===== src/rtl/cle_seq_pkg.sv =====
// Shared types and LFSR helpers for the challenge/response key sequencer.
// Pure functions, no state; no flow control.
package cle_seq_pkg;

  typedef enum logic [1:0] {
    LOCKED  = 2'd0,
    OPEN    = 2'd1,
    LOCKOUT = 2'd2
  } mode_t;

  localparam int unsigned LFSR_MAX_W = 32;

  function automatic logic [LFSR_MAX_W-1:0] width_mask(input int unsigned w);
    return (w >= LFSR_MAX_W) ? '1 : ((32'd1 << w) - 32'd1);
  endfunction

  // Fibonacci step: shift left, feedback parity of tapped bits enters at bit 0.
  function automatic logic [LFSR_MAX_W-1:0] lfsr_next(input logic [LFSR_MAX_W-1:0] state,
                                                      input logic [LFSR_MAX_W-1:0] taps,
                                                      input int unsigned           w);
    return ((state << 1) | {31'd0, ^(state & taps)}) & width_mask(w);
  endfunction

  function automatic logic [LFSR_MAX_W-1:0] seed_fix(input logic [LFSR_MAX_W-1:0] seed,
                                                     input int unsigned           w);
    logic [LFSR_MAX_W-1:0] m;
    m = seed & width_mask(w);
    return (m == '0) ? 32'd1 : m;
  endfunction

endpackage


===== src/rtl/cle_seq_lfsr.sv =====
// LFSR state register with synchronous reload (priority) and step; one cycle per update.
// No flow control: load/step are single-cycle strobes from the owning FSM.
module cle_seq_lfsr
  import cle_seq_pkg::*;
#(
  parameter int unsigned          STATE_W = 6,
  parameter logic [STATE_W-1:0]   TAPS    = 6'h30,
  parameter logic [STATE_W-1:0]   SEED    = 6'h01
) (
  input  logic               i_clk,
  input  logic               i_rst_n,
  input  logic               i_load,
  input  logic               i_step,
  output logic [STATE_W-1:0] o_state
);

  localparam logic [STATE_W-1:0] SEED_FIX = STATE_W'(seed_fix(32'(SEED), STATE_W));

  logic [STATE_W-1:0] r_state;

  always_ff @(posedge i_clk or negedge i_rst_n) begin
    if (!i_rst_n) begin
      r_state <= SEED_FIX;
    end else if (i_load) begin
      r_state <= SEED_FIX;
    end else if (i_step) begin
      r_state <= STATE_W'(lfsr_next(32'(r_state), 32'(TAPS), STATE_W));
    end
  end

  assign o_state = r_state;

endmodule


===== src/rtl/cle_key_seq.sv =====
// Bus-window key sequencer: KEY_LEN matching addr[7:4] reads open it, then reads return LFSR bits (dout registered, 1 cycle).
// No backpressure; dout_oe follows the held bus access. CLE_SEQ_LOCKOUT_EN adds a fail counter and sticky LOCKOUT.
module cle_key_seq
  import cle_seq_pkg::*;
#(
  parameter int unsigned        ADDR_W   = 14,
  parameter logic [ADDR_W-1:0]  BASE     = 14'h1000,
  parameter logic [ADDR_W-1:0]  MASK     = 14'h3000,
  parameter int unsigned        STATE_W  = 6,
  parameter logic [STATE_W-1:0] TAPS     = 6'h30,
  parameter logic [STATE_W-1:0] SEED     = 6'h01,
  parameter int unsigned        KEY_LEN  = 4,
  parameter int unsigned        OUT_W    = 2,
  parameter int unsigned        MAX_FAIL = 3
) (
  input  logic              i_clk,
  input  logic              i_rst_n,
  input  logic              i_sel_n,
  input  logic [ADDR_W-1:0] i_addr,
  input  logic              i_rd,
  output logic [OUT_W-1:0]  o_dout,
  output logic              o_dout_oe,
  output logic              o_is_open
);

  localparam int unsigned STEP_W = $clog2(KEY_LEN + 1);

  if (KEY_LEN < 1 || KEY_LEN > 15 || STATE_W < 4 || OUT_W > STATE_W || ADDR_W < 8
      || MAX_FAIL < 1) begin : g_param_err
    $error("cle_key_seq: parameter out of range");
  end

  logic               w_hit;
  logic               r_hit_q;
  logic               w_acc;
  logic               w_nib_ok;
  mode_t              r_mode, w_mode_nxt;
  logic [STEP_W-1:0]  r_step, w_step_nxt;
  logic [OUT_W-1:0]   r_dout, w_dout_nxt;
  logic               w_lfsr_load, w_lfsr_step;
  logic [STATE_W-1:0] w_state;

`ifdef CLE_SEQ_LOCKOUT_EN
  localparam int unsigned FAIL_W = $clog2(MAX_FAIL + 1);
  logic [FAIL_W-1:0]  r_fail, w_fail_nxt;
`endif

  assign w_hit    = !i_sel_n && ((i_addr & MASK) == BASE);
  assign w_acc    = w_hit && !r_hit_q;
  assign w_nib_ok = (i_addr[7:4] == w_state[3:0]);

  cle_seq_lfsr #(
    .STATE_W (STATE_W),
    .TAPS    (TAPS),
    .SEED    (SEED)
  ) u_lfsr (
    .i_clk   (i_clk),
    .i_rst_n (i_rst_n),
    .i_load  (w_lfsr_load),
    .i_step  (w_lfsr_step),
    .o_state (w_state)
  );

  always_ff @(posedge i_clk or negedge i_rst_n) begin
    if (!i_rst_n) begin
      r_hit_q <= 1'b0;
      r_mode  <= LOCKED;
      r_step  <= '0;
      r_dout  <= '0;
`ifdef CLE_SEQ_LOCKOUT_EN
      r_fail  <= '0;
`endif
    end else begin
      r_hit_q <= w_hit;
      r_mode  <= w_mode_nxt;
      r_step  <= w_step_nxt;
      r_dout  <= w_dout_nxt;
`ifdef CLE_SEQ_LOCKOUT_EN
      r_fail  <= w_fail_nxt;
`endif
    end
  end

  always_comb begin
    w_mode_nxt  = r_mode;
    w_step_nxt  = r_step;
    w_dout_nxt  = r_dout;
    w_lfsr_load = 1'b0;
    w_lfsr_step = 1'b0;
`ifdef CLE_SEQ_LOCKOUT_EN
    w_fail_nxt  = r_fail;
`endif
    if (w_acc) begin
      if (!i_rd) begin
        // A write relocks from any mode except the sticky lockout.
        if (r_mode != LOCKOUT) begin
          w_mode_nxt  = LOCKED;
          w_step_nxt  = '0;
          w_dout_nxt  = '0;
          w_lfsr_load = 1'b1;
        end
      end else begin
        unique case (r_mode)
          LOCKED: begin
            if (w_nib_ok) begin
              w_lfsr_step = 1'b1;
`ifdef CLE_SEQ_LOCKOUT_EN
              w_fail_nxt  = '0;
`endif
              if (r_step == STEP_W'(KEY_LEN - 1)) begin
                w_mode_nxt = OPEN;
                w_step_nxt = '0;
              end else begin
                w_step_nxt = r_step + STEP_W'(1);
              end
            end else begin
              w_step_nxt  = '0;
              w_lfsr_load = 1'b1;
`ifdef CLE_SEQ_LOCKOUT_EN
              w_fail_nxt  = r_fail + FAIL_W'(1);
              if (r_fail == FAIL_W'(MAX_FAIL - 1)) begin
                w_mode_nxt = LOCKOUT;
              end
`endif
            end
          end
          OPEN: begin
            w_dout_nxt  = w_state[STATE_W-1 -: OUT_W];
            w_lfsr_step = 1'b1;
          end
          default: ;
        endcase
      end
    end
  end

  assign o_dout    = r_dout;
  assign o_dout_oe = w_hit && r_hit_q && i_rd && (r_mode == OPEN);
  assign o_is_open = (r_mode == OPEN);

endmodule

===== config.mk =====
export PLATFORM = ihp-sg13g2
export DESIGN_NAME = cle_key_seq
export DESIGN_NICKNAME = d
export VERILOG_FILES = /design/src/rtl/cle_seq_pkg.sv /design/src/rtl/cle_seq_lfsr.sv /design/src/rtl/cle_key_seq.sv
export SDC_FILE = /design/constraint.sdc
export NUM_CORES = 1
export LEC_CHECK = 0
export BUFFER_PORTS_ARGS = -buffer_cell sg13g2_buf_2
export CAP_MARGIN = 25
export CELL_PAD_IN_SITES_DETAIL_PLACEMENT = 1
export CELL_PAD_IN_SITES_GLOBAL_PLACEMENT = 1
export CORE_AREA = 18 18 81 84
export CTS_CLUSTER_DIAMETER = 80
export CTS_CLUSTER_SIZE = 4
export DETAILED_ROUTE_END_ITERATION = 7
export DIE_AREA = 0 0 99 102
export PLACE_DENSITY_LB_ADDON = 0.1
export RECOVER_POWER = 100
export SLEW_MARGIN = 20
export SYNTH_ARGS = -nofsm -noshare
export SYNTH_HDL_FRONTEND = slang
export SYNTH_SLANG_ARGS = --single-unit
export TNS_END_PERCENT = 1

===== constraint.sdc =====
create_clock -name i_clk -period 0.8 [get_ports i_clk]
set_input_delay 0 -clock i_clk [delete_from_list [all_inputs] [get_ports i_clk]]
set_output_delay 0 -clock i_clk [all_outputs]
set_load 0.1 [all_outputs]

==> flow_metrics.py, run 1 <==
metrics = {
    "synthesis": {
        "synth_warnings": 1,
        "avgSynthCellArea_um2": 16.92,
        "syn_inst": 71,
        "synth-seq-cells": 13,
        "ys_types": 20,
        "syn_area_um2": 1201,
        "yosysSeqAreaShare": 0.5303,
        "synth_nets": 89,
    },
    "place": {
        "io_buffers": 13,
        "dp_hpwl_um": 1813,
        "place_congestion": 0.4775,
        "dp_slack_ns": -0.1084,
        "place_area_um2": 1392,
    },
    "setup_path": {
        "crit_path_start": "u_lfsr.o_state[3]",
        "startpoint_type": "flip-flop",
        "path_class": "flip-flop to flip-flop",
        "r2r_start": "u_lfsr.o_state[3]",
        "cp_max_fo": 6,
        "endpoint_kind": "flip-flop",
        "cp.arrival_ns": 0.96,
        "crit_required_ns": 0.85,
    },
    "floorplan": {
        "start_util": 0.2995,
        "die_width_um": 99,
        "tapCellCount": 0,
        "core_area_um2": 4010,
        "dieArea_um2": 10100,
        "ioPinCount": 22,
        "row_count": 17,
        "dieHeight_um": 102,
    },
    "pwr": {
        "p_int_mw": 1.229,
        "p_leak_nw": 154.7,
        "p_switching_uw": 443.5,
        "total_power_mw": 1.673,
        "powerDensity_nw_per_um2": 1113,
        "p_comb_frac": 0.227,
        "vdd_drop_max_mv": 5.687,
        "power.share.clock": 0.130,
        "switching_share": 0.2652,
        "power_frac_seq": 0.643,
    },
    "sta": {
        "setup_viol": 10,
        "drv_fanout": 0,
        "fmax_ghz": 1.094,
        "finalCriticalPeriod_ns": 0.9144,
        "post-route-period-util": 1.143,
        "fin_skew_ns": 0.006251,
        "worst_pin_slew_ns": 0.2159,
        "relSlewSlack": 0.9139,
        "finalHoldWorstSlack_ns": 0.07191,
        "hold_viol_final": 0,
        "rsz0062_at_grt": "yes",
        "report.final.slew_viol_count": 0,
        "setup_ws_ns": -0.1144,
    },
    "clocking": {
        "tritoncts": "built",
        "postCtsSetupRepairBufs": 0,
        "clock_latency_ns": 0.18,
        "clk_pin_slew_ns": 0.08,
        "root_buffer": "buf_2",
        "htree_levels": 1,
        "cts_sinks": 13,
        "cts_buffers": 3,
        "clock_path_buffers": 2,
    },
    "finish": {
        "syn2layout_area_growth_pct": 25.08,
        "nets": 117,
        "final_area_um2": 1502,
        "n_antenna_cell": 0,
        "drive_above_1_share": 0.3265,
    },
    "routing": {
        "avgViaCountPerCell": 5.735,
        "wl_per_cell_um": 24.03,
        "drtAntennaViolNets": 0,
        "drcViolationCount": 0,
        "drt-total-wl_um": 2355,
        "dr.pass1.iters": 4,
        "vias": 562,
        "drt-initial-drc-count": 20,
    },
    "global_route": {
        "antenna_found_initial": 0,
        "grt_pass1_wl_um": 3758,
        "grt_pass1_vias": 622,
        "grt_overflow_total": 0,
        "grt_start_max_net_pins": 9,
        "grtUsageTotal": 0.03411,
    },
    "run": {
        "cap_viol_max_count": 0,
    },
    "outcome": {
        "violations": "setup timing",
        "status": "finished, violations left",
    },
    "min_path": {
        "hold_path_startpoint": "i_rd",
        "hp-class": "primary input to flip-flop",
    },
}
-- synthesized netlist by cell type --
| library cell | count | area share |
|---|---|---|
| inv_1 | 3 | 0.014 |
| buf_2 | 1 | 0.0076 |
| nand2b_1 | 1 | 0.0076 |
| and4_1 | 1 | 0.012 |
| nand3_1 | 2 | 0.015 |
| nand2_1 | 16 | 0.097 |
| nor4_2 | 1 | 0.018 |
| nor2_1 | 1 | 0.0060 |
| xnor2_1 | 2 | 0.024 |
| nor2_2 | 1 | 0.0091 |
| nand4_1 | 1 | 0.0091 |
| a21oi_1 | 2 | 0.015 |
| and3_1 | 1 | 0.011 |
| o21ai_1 | 11 | 0.083 |
| dfrbpq_1 | 13 | 0.53 |
| xor2_1 | 4 | 0.048 |
| buf_4 | 2 | 0.024 |
| and2_1 | 3 | 0.023 |
| a22oi_1 | 4 | 0.036 |
| or3_1 | 1 | 0.011 |
-- layout by cell type, fill, tap and decap left out, drive strengths merged --
cell         instances
buf                 28
nand2               16
dfrbpq              13
o21ai               11
xor2                 4
a22oi                4
inv                  4
and2                 3
nor2                 2
xnor2                2
nand3                2
a21oi                2
and4                 1
nor4                 1
and3                 1
or3                  1
nand4                1
nand2b               1
dlygate4sd3          1
-- critical path, cell delays in order (launching register included) --
cell and delay (ns):
dfrbpq_2 0.21, xor2_1 0.10, nor4_2 0.16, o21ai_1 0.12
buf_4 0.11, o21ai_1 0.09
-- worst paths after layout --
path / end / slack (ns) / cells after the start
worst max-delay path: u_lfsr.o_state[1] / -0.11 / 5
worst min-delay path: r_mode[0] / 0.07 / 3
worst max register to register: u_lfsr.o_state[1] / -0.11 / 5
worst min register to register: o_dout[0] / 0.31 / 2
max in group asynchronous: u_lfsr.o_state[0] / 0.38 / 2
min in group asynchronous: r_mode[0] / 0.13 / 1
-- repair_timing --
| action | in CTS | in global routing |
|---|---|---|
| hold endpoints to repair | 1 | 0 |
| gates resized for setup | 4 | 10 |
| cloned | 0 | 0 |
| endpoints found under the setup margin | 13 | 13 |
| pin swaps | 6 | 4 |
| hold buffers | 1 | 0 |
-- power groups by stage --
| stage | sequential [mW] | clock [mW] | combinational [mW] |
|---|---|---|---|
| 3_3_place_gp | 1.09 | 0 | 0.361 |
| 4_1_cts | 1.07 | 0.227 | 0.366 |
| 5_1_grt | 1.08 | 0.250 | 0.413 |
| 6_report | 1.07 | 0.218 | 0.380 |
| 2_1_floorplan | 1.22 | 0 | 0.126 |
| 3_5_place_dp | 1.09 | 0 | 0.364 |
-- through the flow --
stage / utilization / setup TNS, ns / cells
5_1_grt: 0.3747 / -1.994 / 98
4_1_cts: 0.3638 / -1.004 / 98
6_report: 0.3747 / -0.8905 / 98
2_1_floorplan: - / -0.1382 / 71
3_3_place_gp: 0.3471 / -0.5984 / 93
3_5_place_dp: 0.3471 / -0.8552 / 93
-- flip-flops by register name (all words and copies together), names as in the netlist --
| register | flops |
|---|---|
| o_dout | 2 |
| r_hit_q | 1 |
| r_mode | 1 |
| r_step | 3 |
| u_lfsr.o_state | 6 |
-- area by class of cell --
type                            count  area (um2)
Fill cell                         293        2508
Inverter                            3       18.14
Timing Repair Buffer               26       283.0
Sequential cell                    13       645.9
Clock inverter                      1       5.443
Clock buffer                        3       27.22
Multi-Input combinational cell     52       522.5
-- kinds of logic after synthesis --
family / synth area share
flip-flops: 0.5303
buffers and inverters: 0.04532
AND/OR/NAND/NOR: 0.2176
AO/OA/AOI/OAI: 0.1343
XOR/XNOR: 0.07252
-- layer usage --
metal	GRT usage	vias to the layer above	share of wire	wire length (um)
Metal1	-	305	-	-
Metal2	0.07898	255	0.50	1168
Metal3	0.05909	2	0.50	1185
Metal4	0	0	0.00085	2
Metal5	0	-	0	0
No activity file was read; power rests on OpenSTA's default activity.
==> run 2, diff against run 1 <==
--- a/config.mk
+++ b/config.mk
@@ -14,7 +14,7 @@
 export CTS_CLUSTER_SIZE = 4
 export DETAILED_ROUTE_END_ITERATION = 7
 export DIE_AREA = 0 0 99 102
-export PLACE_DENSITY_LB_ADDON = 0.1
+export PLACE_DENSITY = 0.73
 export RECOVER_POWER = 100
 export SLEW_MARGIN = 20
 export SYNTH_ARGS = -nofsm -noshare
==> run 2 against run 1 <==
Compared with the run above: the flow still finishes with violations (setup timing); cell count did not move; clock skew grew 0.0029 ns; clock power fell by 3%; hold slack worse by 0.062 ns; sequential share of layout area increased by 1.1 points; die area unchanged; final area decreased by 2.8%; critical endpoint is now u_lfsr.o_state[2]; total power decreased by 1.4%.
==> flow_metrics.py, run 2 (synthesis results as in run 1) <==
metrics = {
    "clocking": {
        "htree_levels": 1,
        "tritoncts": "built",
        "cts_buffers": 3,
        "cts_sinks": 13,
        "clock_path_buffers": 2,
        "postCtsHoldBufs": 0,
        "clk_pin_slew_ns": 0.08,
        "root_buffer": "buf_2",
        "clock_latency_ns": 0.17,
    },
    "sta": {
        "rsz0062_at_grt": "yes",
        "drv_fanout": 0,
        "finalCriticalPeriod_ns": 0.9657,
        "fmax_ghz": 1.036,
        "report.final.slew_viol_count": 0,
        "setup_ws_ns": -0.1657,
        "hold_viol_final": 0,
        "relSlewSlack": 0.9093,
        "tns_ns": -1.268,
        "finalHoldWorstSlack_ns": 0.009688,
        "fin_skew_ns": 0.009131,
        "setup_viol": 10,
        "post-route-period-util": 1.207,
        "worst_pin_slew_ns": 0.2274,
    },
    "run": {
        "cap_viol_max_count": 0,
    },
    "routing": {
        "drtAntennaViolNets": 0,
        "drt-total-wl_um": 2386,
        "wl_per_cell_um": 24.35,
        "drcViolationCount": 0,
        "dr.pass1.iters": 4,
        "avgViaCountPerCell": 5.622,
        "drt-initial-drc-count": 27,
        "vias": 551,
    },
    "floorplan": {
        "dieArea_um2": 10100,
        "core_area_um2": 4010,
        "dieHeight_um": 102,
        "die_width_um": 99,
        "ioPinCount": 22,
        "start_util": 0.2995,
        "tapCellCount": 0,
        "row_count": 17,
    },
    "finish": {
        "syn2layout_area_growth_pct": 21.60,
        "fillers": 302,
        "n_antenna_cell": 0,
        "largest_register_ffs": 6,
        "drive_above_1_share": 0.2959,
        "final_area_um2": 1461,
        "final_common_cell": "buf_2",
        "nets": 117,
        "final_cell_mix": "buf_2 (17), nand2_1 (15), o21ai_1 (11)",
    },
    "min_path": {
        "min_to": "r_hit_q",
        "hold_depth": 2,
        "hp-class": "primary input to flip-flop",
        "hold_path_startpoint": "i_addr[12]",
    },
    "place": {
        "dp_hpwl_um": 1883,
        "place_area_um2": 1399,
        "io_buffers": 13,
        "place_congestion": 0.4851,
    },
    "setup_path": {
        "r2r_cells": 5,
        "crit_required_ns": 0.85,
        "path_class": "flip-flop to flip-flop",
        "cp_max_fo": 5,
        "r2r-end": "u_lfsr.o_state[2]",
        "startpoint_type": "flip-flop",
        "endpoint_kind": "flip-flop",
        "r2r_setup_slack_ns": -0.17,
        "cp.arrival_ns": 1.01,
        "r2r_start": "u_lfsr.o_state[0]",
    },
    "global_route": {
        "grt_pass1_wl_um": 3880,
        "grt_pass1_vias": 630,
        "antenna_found_initial": 0,
        "grt_start_max_net_pins": 9,
        "grtUsageTotal": 0.03609,
        "grt_overflow_total": 0,
    },
    "pwr": {
        "p_int_mw": 1.213,
        "p_comb_frac": 0.224,
        "power_frac_seq": 0.647,
        "vdd_drop_max_mv": 9.259,
        "switching_share": 0.2640,
        "p_switching_uw": 435.3,
        "p_leak_nw": 155.0,
        "power.share.clock": 0.129,
        "powerDensity_nw_per_um2": 1129,
        "total_power_mw": 1.649,
    },
    "outcome": {
        "violations": "setup timing",
        "status": "finished, violations left",
    },
}
[run 2: cell count changes in the layout (fill, tap and decap cells not counted), sizes merged]
cell,change
buf,+1
dlygate4sd3,-1
[run 2: worst max-delay path, cell delays in order, from the launching register on]
cell	delay (ns)
dfrbpq_2	0.21
xnor2_1	0.10
nor4_2	0.17
o21ai_1	0.11
buf_2	0.13
o21ai_1	0.11
[run 2: power groups by stage]
stage | logic, mW | clock network [mW] | registers, mW
floorplan | 0.126 | 0 | 1.22
global placement | 0.360 | 0 | 1.09
detailed placement | 0.369 | 0 | 1.09
CTS | 0.373 | 0.220 | 1.07
global route | 0.400 | 0.254 | 1.08
finish | 0.369 | 0.212 | 1.07
[run 2: area by class of cell]
cell class                      instances  area, um2  area share
Inverter                                3      18.14     0.01242
Clock buffer                            3      27.22     0.01863
Clock inverter                          1      5.443    0.003727
Multi-Input combinational cell         52      511.7      0.3503
Sequential cell                        13      644.1      0.4410
Timing Repair Buffer                   26      254.0      0.1739
[run 2: how the worst max path moves through the flow]
| stage | startpoint | to | slack (ns) | cells past startpoint |
|---|---|---|---|---|
| 3_3_place_gp | u_lfsr.o_state[0] | u_lfsr.o_state[3] | -0.06 | 5 |
| 6_report | u_lfsr.o_state[0] | u_lfsr.o_state[2] | -0.17 | 5 |
| 5_1_grt | u_lfsr.o_state[3] | u_lfsr.o_state[2] | -0.25 | 5 |
| 2_1_floorplan | o_dout[1] | o_dout[1] | -0.02 | 2 |
| 3_5_place_dp | u_lfsr.o_state[0] | u_lfsr.o_state[2] | -0.17 | 5 |
| 4_1_cts | u_lfsr.o_state[3] | u_lfsr.o_state[2] | -0.18 | 5 |
[run 2: metrics by stage]
step | utilization | cells | setup WS [ns]
after floorplan | - | 71 | -0.01958
after global placement | 0.3489 | 93 | -0.06331
after detailed placement | 0.3489 | 93 | -0.1663
after CTS | 0.3611 | 98 | -0.1829
after global routing | 0.3643 | 98 | -0.2520
final | 0.3643 | 98 | -0.1657
[run 2: layer usage]
layer	vias to the layer above	GRT usage	wire length, um
Metal1	305	-	-
Metal2	244	0.08322	1265
Metal3	2	0.06280	1112
Metal4	0	0	8
Metal5	-	0	0
[run 2: repair_timing]
action,4_1_cts,5_1_grt
endpoints found under the setup margin,13,13
pin swaps,9,3
setup buffers,1,0
resized for setup,4,6
